[config.mk]
export PLATFORM = ihp-sg13g2
export DESIGN_NAME = uart_rx_fifo
export DESIGN_NICKNAME = d
export VERILOG_FILES = /design/src/rtl/uart_rx_fifo.sv
export SDC_FILE = /design/constraint.sdc
export NUM_CORES = 1
export LEC_CHECK = 0
export BUFFER_PORTS_ARGS = -buffer_cell sg13g2_buf_2
export CORE_MARGIN = 24
export CORE_UTILIZATION = 30
export CTS_CLUSTER_DIAMETER = 200
export DETAILED_ROUTE_END_ITERATION = 8
export PLACE_DENSITY = 0.55
export SYNTH_ARGS = -nofsm -noshare
export SYNTH_HDL_FRONTEND = slang
export SYNTH_SLANG_ARGS = --single-unit
[constraint.sdc]
create_clock -name clock -period 3.8 [get_ports clock]
set_clock_uncertainty 0.1 [all_clocks]
set_input_delay 0 -clock clock [delete_from_list [all_inputs] [get_ports clock]]
set_output_delay 0 -clock clock [all_outputs]
set_load 0.02 [all_outputs]
[src/rtl/uart_rx_fifo.sv]
// 8N1 UART receiver: synchronises and oversamples the RX pin, deframes characters
// and buffers them in a small FIFO drained through a valid/ready handshake.
module uart_rx_fifo #(
    parameter int unsigned CLK_DIV = 87,
    parameter int unsigned DEPTH   = 4
) (
    input  logic                     clock,
    input  logic                     reset,
    input  logic                     io_i_rx,
    output logic                     io_o_valid,
    output logic [7:0]               io_o_data,
    input  logic                     io_i_ready,
    output logic                     io_o_frame_err,
    output logic                     io_o_overrun,
    input  logic                     io_i_clear,
    output logic [$clog2(DEPTH):0]   io_o_count
);
    localparam int unsigned AW      = $clog2(DEPTH);
    localparam logic [15:0] HalfBit = 16'(CLK_DIV / 2 - 1);
    localparam logic [15:0] FullBit = 16'(CLK_DIV - 1);

    typedef enum logic [1:0] {StIdle, StStart, StData, StStop} state_e;

    logic       sync1_q;
    logic       rx_s;
    logic       rx_prev_q;
    logic [1:0] sync_ok_q;
    logic       armed_q;
    logic       fall;

    // Edges are only accepted once a genuine high has passed the synchroniser since
    // reset, so a character interrupted by reset is not mistaken for a new start bit.
    always_ff @(posedge clock or posedge reset) begin
        if (reset) begin
            sync1_q   <= 1'b1;
            rx_s      <= 1'b1;
            rx_prev_q <= 1'b1;
            sync_ok_q <= 2'b00;
            armed_q   <= 1'b0;
        end else begin
            sync1_q   <= io_i_rx;
            rx_s      <= sync1_q;
            rx_prev_q <= rx_s;
            sync_ok_q <= {sync_ok_q[0], 1'b1};
            armed_q   <= armed_q | (sync_ok_q[1] & rx_s);
        end
    end

    assign fall = armed_q & rx_prev_q & ~rx_s;

    state_e      state_q, state_d;
    logic [15:0] cnt_q, cnt_d;
    logic [2:0]  bit_q, bit_d;
    logic [7:0]  shift_q, shift_d;
    logic        push_req;
    logic        frame_evt;

    always_comb begin
        state_d   = state_q;
        cnt_d     = cnt_q;
        bit_d     = bit_q;
        shift_d   = shift_q;
        push_req  = 1'b0;
        frame_evt = 1'b0;
        if (state_q != StIdle && cnt_q != 16'd0) begin
            cnt_d = cnt_q - 16'd1;
        end
        unique case (state_q)
            StIdle: begin
                if (fall) begin
                    state_d = StStart;
                    cnt_d   = HalfBit;
                end
            end
            StStart: begin
                if (cnt_q == 16'd0) begin
                    if (rx_s) begin
                        state_d = StIdle;
                    end else begin
                        state_d = StData;
                        cnt_d   = FullBit;
                        bit_d   = 3'd0;
                    end
                end
            end
            StData: begin
                if (cnt_q == 16'd0) begin
                    shift_d = {rx_s, shift_q[7:1]};
                    cnt_d   = FullBit;
                    bit_d   = bit_q + 3'd1;
                    if (bit_q == 3'd7) begin
                        state_d = StStop;
                    end
                end
            end
            StStop: begin
                if (cnt_q == 16'd0) begin
                    state_d   = StIdle;
                    push_req  = rx_s;
                    frame_evt = ~rx_s;
                end
            end
            default: state_d = StIdle;
        endcase
    end

    always_ff @(posedge clock or posedge reset) begin
        if (reset) begin
            state_q <= StIdle;
            cnt_q   <= 16'd0;
            bit_q   <= 3'd0;
            shift_q <= 8'd0;
        end else begin
            state_q <= state_d;
            cnt_q   <= cnt_d;
            bit_q   <= bit_d;
            shift_q <= shift_d;
        end
    end

    logic [7:0]  mem_q [DEPTH];
    logic [AW:0] wr_q, rd_q;
    logic        full;
    logic        pop;
    logic        push;
    logic        overrun_evt;

    // Pointers carry one extra bit so full and empty differ only in the MSB.
    assign io_o_count  = wr_q - rd_q;
    assign io_o_valid  = (wr_q != rd_q);
    assign full        = (io_o_count == (AW + 1)'(DEPTH));
    assign pop         = io_o_valid & io_i_ready;
    assign push        = push_req & (~full | pop);
    assign overrun_evt = push_req & full & ~pop;
    assign io_o_data   = mem_q[rd_q[AW-1:0]];

    always_ff @(posedge clock or posedge reset) begin
        if (reset) begin
            wr_q <= '0;
            rd_q <= '0;
            for (int i = 0; i < DEPTH; i++) begin
                mem_q[i] <= 8'd0;
            end
        end else begin
            if (push) begin
                mem_q[wr_q[AW-1:0]] <= shift_q;
                wr_q                <= wr_q + 1'b1;
            end
            if (pop) begin
                rd_q <= rd_q + 1'b1;
            end
        end
    end

    logic frame_err_q, overrun_q;

    always_ff @(posedge clock or posedge reset) begin
        if (reset) begin
            frame_err_q <= 1'b0;
            overrun_q   <= 1'b0;
        end else begin
            frame_err_q <= frame_evt | (frame_err_q & ~io_i_clear);
            overrun_q   <= overrun_evt | (overrun_q & ~io_i_clear);
        end
    end

    assign io_o_frame_err = frame_err_q;
    assign io_o_overrun   = overrun_q;

endmodule

---- Yosys cells after proc, flatten, opt, wreduce, memory -nomap -nowiden ----
Index checks and enable logic that the tools add are counted.
W data, S select, Z words.
storage, ports and cells
  word-level logic and storage cells ...... 93
  output and inout bits ................... 14
  flip-flop bits (word level) ............. 75
cells by class
  add/subtract/negate cells ............... 5
  reductions and logical operators ........ 10
  multiplexer cells ....................... 27
  bitwise logic cells ..................... 19
  eq/ne operators ......................... 12
  order comparisons ....................... 3
operators with widths
  kind                     count
  $mux W16                 5
  $pmux W16 S3             1
  $bwmux W32               1
  $mux W8                  3
  $bmux W8 S2              1
  $demux W8 S2             1
  $logic_not A16 Y1        1
  $reduce_bool A16 Y1      1
  $sub A16 B1 Y16 const B  1
  $mux W2                  6
  $ne A2 B2 Y1 const B     6
  $add A3 B1 Y3 const B    3
  $and A1 B1 Y1            9
  $mux W3                  3
  $pmux W2 S4              1
  $eq A3 B3 Y1 const B     2
  $ge A3 B3 Y1 const B     2
  $not A2 Y3               2
  $pmux W3 S2              1
  $reduce_and A5 Y1        1
  $eq A2 B2 Y1 const B     2
  $mux W1                  4
  $not A1 Y1               4
  $or A1 B1 Y1             4
  other kinds (9)          11

---- Longest topological paths before layout ----
Gate-level depths: netlist of the first run.
  depth in word-level cells ............... 6
  mapped depth ............................ 7

---- Worst setup path before layout of the first run ----
Ideal clock, no wire load.
  path type ............................... reg-to-reg
  start point ............................. register wr_q[0]
  end point ............................... register mem_q[31] in the netlist's numbering
  stages on the path, launching flop included .. 7
  clock period less this slack ............ 1.553 ns
  path buffers ............................ 1
  arrival ................................. 1.331 ns
  slack ................................... 2.247 ns
  path through ............................ dfrbpq_1 buf_2 xor2_1 or4_1 nand4_1 nor3_2 mux2_1
on the way
  elaborated cells on any way between the ends .. 14
  classes of those cells .................. add/sub: 1; order compare: 2; eq/ne: 2; mux: 3; bitwise: 5; reduce/logical: 1
RTL lines
  item                             RTL line  source
  from (decl)                      122       logic [AW:0] wr_q, rd_q;
  from (signal assigned)           147       wr_q <= wr_q + 1'b1;
  $sub A3 B3 Y3                    129       assign io_o_count = wr_q - rd_q;
  named net io_o_count[0]          16        output logic [$clog2(DEPTH):0] io_o_count
  $eq A3 B3 Y1                     131       assign full = (io_o_count == (AW + 1)'(DEPTH));
  $not A1 Y1                       133       assign push = push_req & (~full | pop);
  $or A1 B1 Y1                     133
  $and A1 B1 Y1                    133
  to (signal, indexed assignment)  146       mem_q[wr_q[AW-1:0]] <= shift_q;
  to (decl)                        121       logic [7:0] mem_q [DEPTH];
The timed path passes the listed nets, and every way through them passes these cells.
A chain may end at the register's enable or synchronous reset.

---- Worst setup path after layout of the first run ----
  start point ............................. register cnt_q[10]
  end point ............................... register mem_q[13] in the netlist's numbering
on the way
  longest elaborated chain between the ends .. 4
ends and longest elaborated chain
  item                    RTL line  source
  from (decl)             52        logic [15:0] cnt_q, cnt_d;
  from (signal assigned)  115       cnt_q <= cnt_d;
  $logic_not A16 Y1       97        if (cnt_q == 16'd0) begin
  $mux W1                 97
  $mux W1                 68        unique case (state_q)
  $and A1 B1 Y1           133
Every way passes these cells.

==> metrics.txt, run 1 <==
status complete, but fails checks; failing checks max-fanout violations; type of destination of the critical path flop; final layout net count roughly 330; first-pass GRT wire length 15.0 mm; sequential area share after synthesis 59.2%; vias per cell 6.67; P_sw 507 uW; CTS root buf buf_8; largest net degree at the start of global routing 17; static leakage 854 nW; Worst-path clk slew 0.03 ns; Fin. Hold Viols 0; Initial Util between 30% and 40%; wire length per cell 28.6 um; Mapped Cells 272; TritonCTS sink count 75; Bufs on Longest Clock Path 2; cell taking the most area after synthesis dfrbpq_1; I/O pin total 19; synthesized area 6210 um^2; total congestion overflow 0; Reg power frac 49.2%; Max IR drop VDD 0.00324 V; ys flop type dfrbpq_1; crit path kind reg -> reg; All-Layer GR Usage approximately 3.6%; placed inst area approximately 6400 um^2; CTS tree built; FF+latch count, synth 75; Worst Hold Margin 0.0839 ns; Max Cap Viol 0; Commonest cells post-synth dfrbpq_1, mux2_1, nor2_1, o21ai_1; Synth Warn # 1; CP Launch Type flop; initial DRC count 118; die area 36800 um^2; via count 2160; Die W 192 um; Pwr Density 349 nW/um^2; top cells by area, synth dfrbpq_1, mux2_1, mux4_1; Synth cell types 30; H-Tree Depth 4; HPWL after DPL 6.70 mm; vias in the first global route 2288; Max Clk Rate 521 MHz; share of layout cells above drive strength 1 12.7%; Final GP Congestion 0.476; slew margin rel. 75.0%; switching share of power 20.0%; Avg Cell Area, Syn 22.8 um^2; max-fanout violation count 1; Worst Hold Class in -> reg; most frequent cell after synthesis dfrbpq_1; row cnt 37; TritonCTS buffer count 17; clock share of power 35.2%; pre-CTS setup slack 1.91 ns; Comb pwr share roughly 16%; DRT Pass-1 Iters 4; final cell utilization of the core 36.2%; Slew Limit Fails 0; clock latency on the worst-skew pair 0.29 ns; number of remaining DRC errors 0; Post-Syn Nets 277; Final Cell Area 7260 um^2; RSZ-0062 raised after global routing no; P_int 2.02 mW; PnR worst setup slack 1.88 ns; antenna cells 0; Max FO, Critical Path 8; initial antenna violation count 0; fin crit period 1.92 ns; Tap Cells 0; Final setup violation count 0; share of the synthesized area in the top cell type 59.2%; Routed WL 9.28 mm; number of buffers added on ports 18; post-route ant nets 0; Worst EP required 3.87 ns; die height ~190 um; Slew @ Worst Pin 0.627 ns; synth-to-layout area growth 17.0%; Worst EP arrival 1.99 ns; core area between 20000 and 25000 um^2; Setup TNS Final 0 ns; postcts setup bufs 0; Final Cycle Share 50.5%
-- cell families (layout without fill, tap and decap cells) --
kind of cell,Yosys count,after routing,share of synthesized area [%]
AO/OA/AOI/OAI,29,29,4.39
buffers and inverters,18,70,2.13
AND/OR/NAND/NOR,85,85,13.8
other,1,1,0.117
XOR/XNOR,16,16,3.74
multiplexers,48,48,16.6
flip-flops,75,75,59.2
-- flip-flops by register name, summed over array words and instances, names as in the netlist --
| name | flops |
|---|---|
| armed_q | 1 |
| rx_s | 1 |
| mem_q | 32 |
| rx_prev_q | 1 |
| sync1_q | 1 |
| cnt_q | 16 |
| wr_q | 3 |
| shift_q | 8 |
| io_o_overrun | 1 |
| bit_q | 3 |
| sync_ok_q | 2 |
| rd_q | 3 |
| io_o_frame_err | 1 |
| state_q | 2 |
-- power groups by stage --
stage               combinational, mW  sequential [mW]  clock, mW
detailed placement              0.393             1.25          0
finish                          0.397             1.24      0.889
global route                    0.433             1.25      0.937
floorplan                       0.333             1.22          0
CTS                             0.398             1.24      0.902
global placement                0.390             1.25          0
-- per-layer routing --
metal	vias to the layer above	wire length [um]	share of wire (%)	global-route usage, %
Metal1	1147	-	-	-
Metal2	986	5150	55	9.25
Metal3	27	4010	43	5.71
Metal4	0	121	1.3	0.0244
Metal5	-	0	0	0
-- through the flow --
stage | power, mW | cells
after floorplan | 1.56 | 272
after global placement | 1.64 | 298
after detailed placement | 1.65 | 298
after CTS | 2.54 | 324
after global routing | 2.62 | 324
final | 2.53 | 324
-- cell usage in the layout (no fill, tap or decap), drive strengths merged --
master,count
nand4,4
a221oi,1
nor4,5
nor2b,1
a21oi,12
tiehi,1
nand3b,5
nor3,7
xnor2,10
o21ai,15
mux2,40
dlygate4sd3,4
dfrbpq,75
buf,56
mux4,8
or4,3
or2,2
and2,2
nand2,14
nand3,14
or3,2
nand2b,6
and3,3
a21o,1
inv,10
and4,2
nor2,15
xor2,6
-- final timing paths --
check | startpoint | endpoint | slack (ns) | cells past startpoint
min | io_i_rx | sync1_q | 0.08 | 3
max in group asynchronous | reset | mem_q[22] | 2.34 | 7
max | cnt_q[10] | mem_q[13] | 1.88 | 5
max reg2reg | cnt_q[10] | mem_q[13] | 1.88 | 5
min reg2reg | sync_ok_q[0] | sync_ok_q[1] | 0.09 | 0
min in group asynchronous | reset | io_o_overrun | 0.28 | 3
-- cell type report --
class                      instances  area [um^2]
clock inverter                     5         27.2
multi-input combinational        178         2390
timing repair buffer              43          381
inverter                           5         27.2
clock buffer                      17          749
tie                                1         7.26
fill                            1221        12800
sequential                        75         3670
-- critical path, stage by stage (launching register included) --
cell and delay (ns):
dfrbpq_1 0.22, nor4_2 0.25, and4_1 0.25, and4_1 0.20, nand3b_1 0.53, mux2_1 0.25
-- what timing repair did --
| action | CTS | global route |
|---|---|---|
| hold buffers | 4 | 0 |
| resized for setup | 0 | 0 |
| endpoints found under the hold margin | 9 | 0 |
(Power assumes the default switching activity.)
==> inputs of run 2 (changes only) <==
- clock period: 3.8 -> 1.85 ns (I/O delays scaled with it)
==> metrics.txt, run 2 (synthesis results as in run 1) <==
status complete, but fails checks; failing checks max-fanout violations; Die W around 190 um; die area 36800 um^2; I/O pin total 19; Comb pwr share 16.1%; fin crit period 1.60 ns; clock share of power 35.1%; CTS tree built; crit path kind reg -> reg; Multi-input gate area 2390 um^2; HPWL after DPL 6.90 mm; initial antenna violation count 0; initial DRC count 133; via count 2158; static leakage 848 nW; clock latency on the worst-skew pair slightly below 0.3 ns; Slew @ Worst Pin between 0.3 and 0.4 ns; P_int 4.16 mW; crit path cell chain nor4_2 -> and4_1 -> and4_1 -> nand3b_1 -> buf_1 -> mux2_1; Slew Limit Fails 0; vias in the first global route approximately 2300; Fin. Hold Viols 0; CP most frequent cell and4_1; most frequent cells in the layout dfrbpq_1, mux2_1, buf_1; sequential cell area 3670 um^2; slowest stage delay, CP 0.25 ns; row cnt 37; All-Layer GR Usage 3.69%; largest net degree at the start of global routing 17; max FFs per register 32; Final Cycle Share approximately 87%; TritonCTS sink count between 70 and 80; Worst Hold Class in -> reg; Setup TNS Final 0 ns; total congestion overflow 0; TritonCTS buffer count 17; post-route ant nets 0; commonest non-fill, non-tap cell in the layout dfrbpq_1; Tap Cells 0; DR top layer Metal4; Metal4 WL roughly 32 um; Pwr Density 713 nW/um^2; switching share of power between 20% and 30%; type of destination of the critical path flop; Max FO, Critical Path 6; Final GP Congestion 0.477; number of remaining DRC errors 0; synth-to-layout area growth 17.8%; core area 20100 um^2; slew margin rel. approximately 84%; Initial Util 30.9%; Tot Pwr around 5.2 mW; CTS root buf buf_8; Reg power frac 48.7%; first-pass GRT wire length around 15 mm; share of layout cells above drive strength 1 13.3%; P_sw 1.05 mW; H-Tree Depth 4; vias per cell approximately 6.5; wire length per cell 28.2 um; Worst path slowest cell and4_1; Final setup violation count 0; Worst-path clk slew 0.03 ns; RSZ-0062 raised after global routing no; number of buffers added on ports 18; fillcell total 1221; Biggest register mem_q; Max IR drop VDD 0.00413 V; final layout net count 333; max-fanout violation count 1; Worst EP arrival roughly 1.7 ns; DRT Pass-1 Iters 4; Metal2 wire length 5.21 mm; die height around 190 um; Largest regs mem_q (32), cnt_q (16), shift_q (8); CP Launch Type flop; Routed WL slightly above 9 mm; Metal3 Wirelength 4.11 mm; Max Cap Viol 0; Bufs on Longest Clock Path 2; Worst EP required 1.92 ns; Max Clk Rate ~620 MHz; antenna cells 0
==> run 2: power by group through the flow <==
stage          Clock (mW)  Combinational (mW)  Sequential, mW
6_report             1.83               0.841            2.54
5_1_grt              1.92               0.925            2.56
4_1_cts              1.86               0.848            2.54
3_5_place_dp            0               0.840            2.56
3_3_place_gp            0               0.831            2.55
2_1_floorplan           0               0.684            2.52
==> run 2: final cells by class <==
cell class / instances / share of cell area (%)
Multi-Input combinational cell: 178 / 32.7
Clock buffer: 17 / 10.3
Clock inverter: 5 / 0.372
Inverter: 5 / 0.372
Sequential cell: 75 / 50.3
Timing Repair Buffer: 50 / 5.93
Tie cell: 1 / 0.0993
==> run 2: critical path, delay by kind of cell (launching register included) <==
family,cells,cell delay [ns]
buf+inv,1,0.18
flops,1,0.22
mux,1,0.17
simple gates,4,0.82
==> run 2: path summary, 6_finish.rpt <==
check                      startpoint          to  slack, ns  depth (start not counted)
max                         cnt_q[10]   mem_q[13]       0.25                          6
min                           io_i_rx     sync1_q       0.08                          3
max reg2reg                 cnt_q[10]   mem_q[13]       0.25                          6
min reg2reg                   sync1_q        rx_s       0.09                          0
max in group asynchronous       reset    mem_q[5]       1.20                          5
min in group asynchronous       reset  state_q[1]       0.09                          3
==> run 2: stage by stage <==
step	area, um^2	util, %	hold WS, ns	std cells	setup WS [ns]
after global placement	6480	32.3	0.0186	306	0.276
after CTS	7310	36.4	0.0787	331	0.224
final	7310	36.4	0.0818	331	0.245
after floorplan	6210	-	-0.0492	272	0.238
after detailed placement	6480	32.3	0.0174	306	0.247
after global routing	7310	36.4	0.0688	331	0.0841
==> run 2: timing repair <==
item                                   CTS  global route
setup buffers                            0             0
hold buffers                             3             0
endpoints found under the hold margin    6             0
resized for setup                        0             0
==> run 2: metal layers <==
| metal | GRT usage, % | vias up |
|---|---|---|
| Metal1 | - | 1160 |
| Metal2 | 9.27 | 992 |
| Metal3 | 5.88 | 6 |
| Metal4 | 0 | 0 |
| Metal5 | 0 | - |
==> inputs of run 3 (changes only) <==
- clock period: 1.85 -> 1.9 ns (I/O delays scaled with it)
==> metrics.txt, run 3 (synthesis results as in run 1) <==
status complete, but fails checks; failing checks max-fanout violations; share of layout cells above drive strength 1 13.6%; Max IR drop VDD 0.00879 V; post-route ant nets 0; RSZ-0062 raised after global routing no; total congestion overflow 0; Max Clk Rate 589 MHz; initial DRC count between 80 and 90; static leakage 848 nW; Initial Util 30.9%; Largest regs mem_q (32), cnt_q (16), shift_q (8); Worst R2R Start cnt_q[10]; Worst R2R End io_o_overrun; Slew @ Worst Pin 0.391 ns; hold depth 3; TritonCTS buffer count 17; TritonCTS sink count 75; Die W 192 um; largest net degree at the start of global routing 17; Worst-path clk slew 0.03 ns; initial antenna violation count 0; most frequent cells in the layout dfrbpq_1, mux2_1, buf_1; vias in the first global route roughly 2300; I/O pin total 19; H-Tree Depth 4; crit path kind reg -> reg; Pwr Density 692 nW/um^2; Biggest register mem_q; HPWL after DPL between 6 and 7 mm; vias per cell ~6.5; Final setup violation count 0; fillcell total approximately 1200; Max FO, Critical Path 6; Bufs on Longest Clock Path 2; wire length per cell around 28 um; clock latency on the worst-skew pair 0.29 ns; DRT Pass-1 Iters 4; Slew Limit Fails 0; Worst path slowest cell dlygate4sd3_1; Routed WL 9.35 mm; die area 36800 um^2; family with the most delay on the worst path simple AND/OR/NAND/NOR gates; commonest non-fill, non-tap cell in the layout dfrbpq_1; Final GP Congestion 0.477; slowest stage delay, CP approximately 0.38 ns; core area 20100 um^2; CP Launch Type flop; Fin. Hold Viols 0; R2R cell count 6; CTS tree built; Worst Hold End sync1_q; CTS root buf buf_8; synth-to-layout area growth 18.2%; Inst Count DP 303; via count 2133; final layout net count roughly 330; slew margin rel. 84.4%; Worst Hold Class in -> reg; All-Layer GR Usage 3.64%; die height roughly 190 um; fin crit period 1.70 ns; Max Cap Viol 0; max-fanout violation count 1; antenna cells 0; crit path cell chain nor4_2 -> nand4_1 -> nor2_2 -> nand2_1 -> o21ai_1 -> dlygate4sd3_1; Setup TNS Final 0 ns; PnR worst setup slack 0.203 ns; worst reg2reg setup slack 0.20 ns; max FFs per register 32; first-pass GRT wire length 15.0 mm; pre-CTS setup slack 0.247 ns; number of remaining DRC errors 0; type of destination of the critical path flop; number of buffers added on ports 18; Final Cycle Share 89.3%; post-route insts no fill 330; buffers and inverters on the worst path 1; Worst EP required just under 2 ns; Worst EP arrival ~1.8 ns; row cnt 37; Tap Cells 0; min-delay src io_i_rx
run 3: changes by cell type in the layout (fill, tap and decap cells not counted):
cell and change:
buf_1 -3, dlygate4sd3_1 +2, buf_4 -1, buf_8 +1, nor2_1 -1, nor2_2 +1
run 3: how the worst max path moves through the flow:
stage | from | to | depth (start not counted)
2_1_floorplan | reset | armed_q | 1
3_5_place_dp | cnt_q[10] | mem_q[7] | 6
4_1_cts | cnt_q[10] | io_o_overrun | 6
5_1_grt | cnt_q[10] | io_o_overrun | 6
3_3_place_gp | cnt_q[10] | mem_q[6] | 6
6_report | cnt_q[10] | io_o_overrun | 6
run 3: power breakdown:
part | switching, mW | internal, mW | total (mW)
Sequential | 0.115 | 2.36 | 2.47
Combinational | 0.388 | 0.429 | 0.817
Clock | 0.523 | 1.27 | 1.79
Total | 1.03 | 4.05 | 5.08
run 3: layer usage:
metal / up-vias / wire, um / track usage [%]
Metal1: 1153 / - / -
Metal2: 970 / 5180 / 8.95
Metal3: 10 / 4110 / 5.93
Metal4: 0 / 57 / 0
Metal5: - / 0 / 0
run 3: stage by stage:
stage	cell area [um^2]	hold slack, ns	power [mW]	util (%)
floorplan	6210	-0.0492	3.12	-
global placement	6470	0.0179	3.29	32.2
detailed placement	6470	0.0182	3.31	32.2
CTS	7330	0.0760	5.12	36.5
global route	7330	0.0788	5.27	36.5
finish	7330	0.0808	5.08	36.5
run 3: cell type report:
cell class | count | area, um^2 | share of cell area (%)
multi-input combinational | 178 | 2400 | 32.7
clock inverter | 5 | 27.2 | 0.371
clock buffer | 17 | 749 | 10.2
sequential | 75 | 3670 | 50.1
inverter | 5 | 27.2 | 0.371
tie | 1 | 7.26 | 0.0990
timing repair buffer | 49 | 454 | 6.19
run 3: tightest hold or removal path, cell delays in order:
cell and delay (ns):
dlygate4sd3_1 0.34, buf_2 0.07, inv_1 0.02
run 3: what timing repair did:
action	CTS	global route
setup endpoints to repair	0	1
hold buffers	5	0
resized for setup	0	1
setup buffers	0	0
hold endpoints to repair	9	0
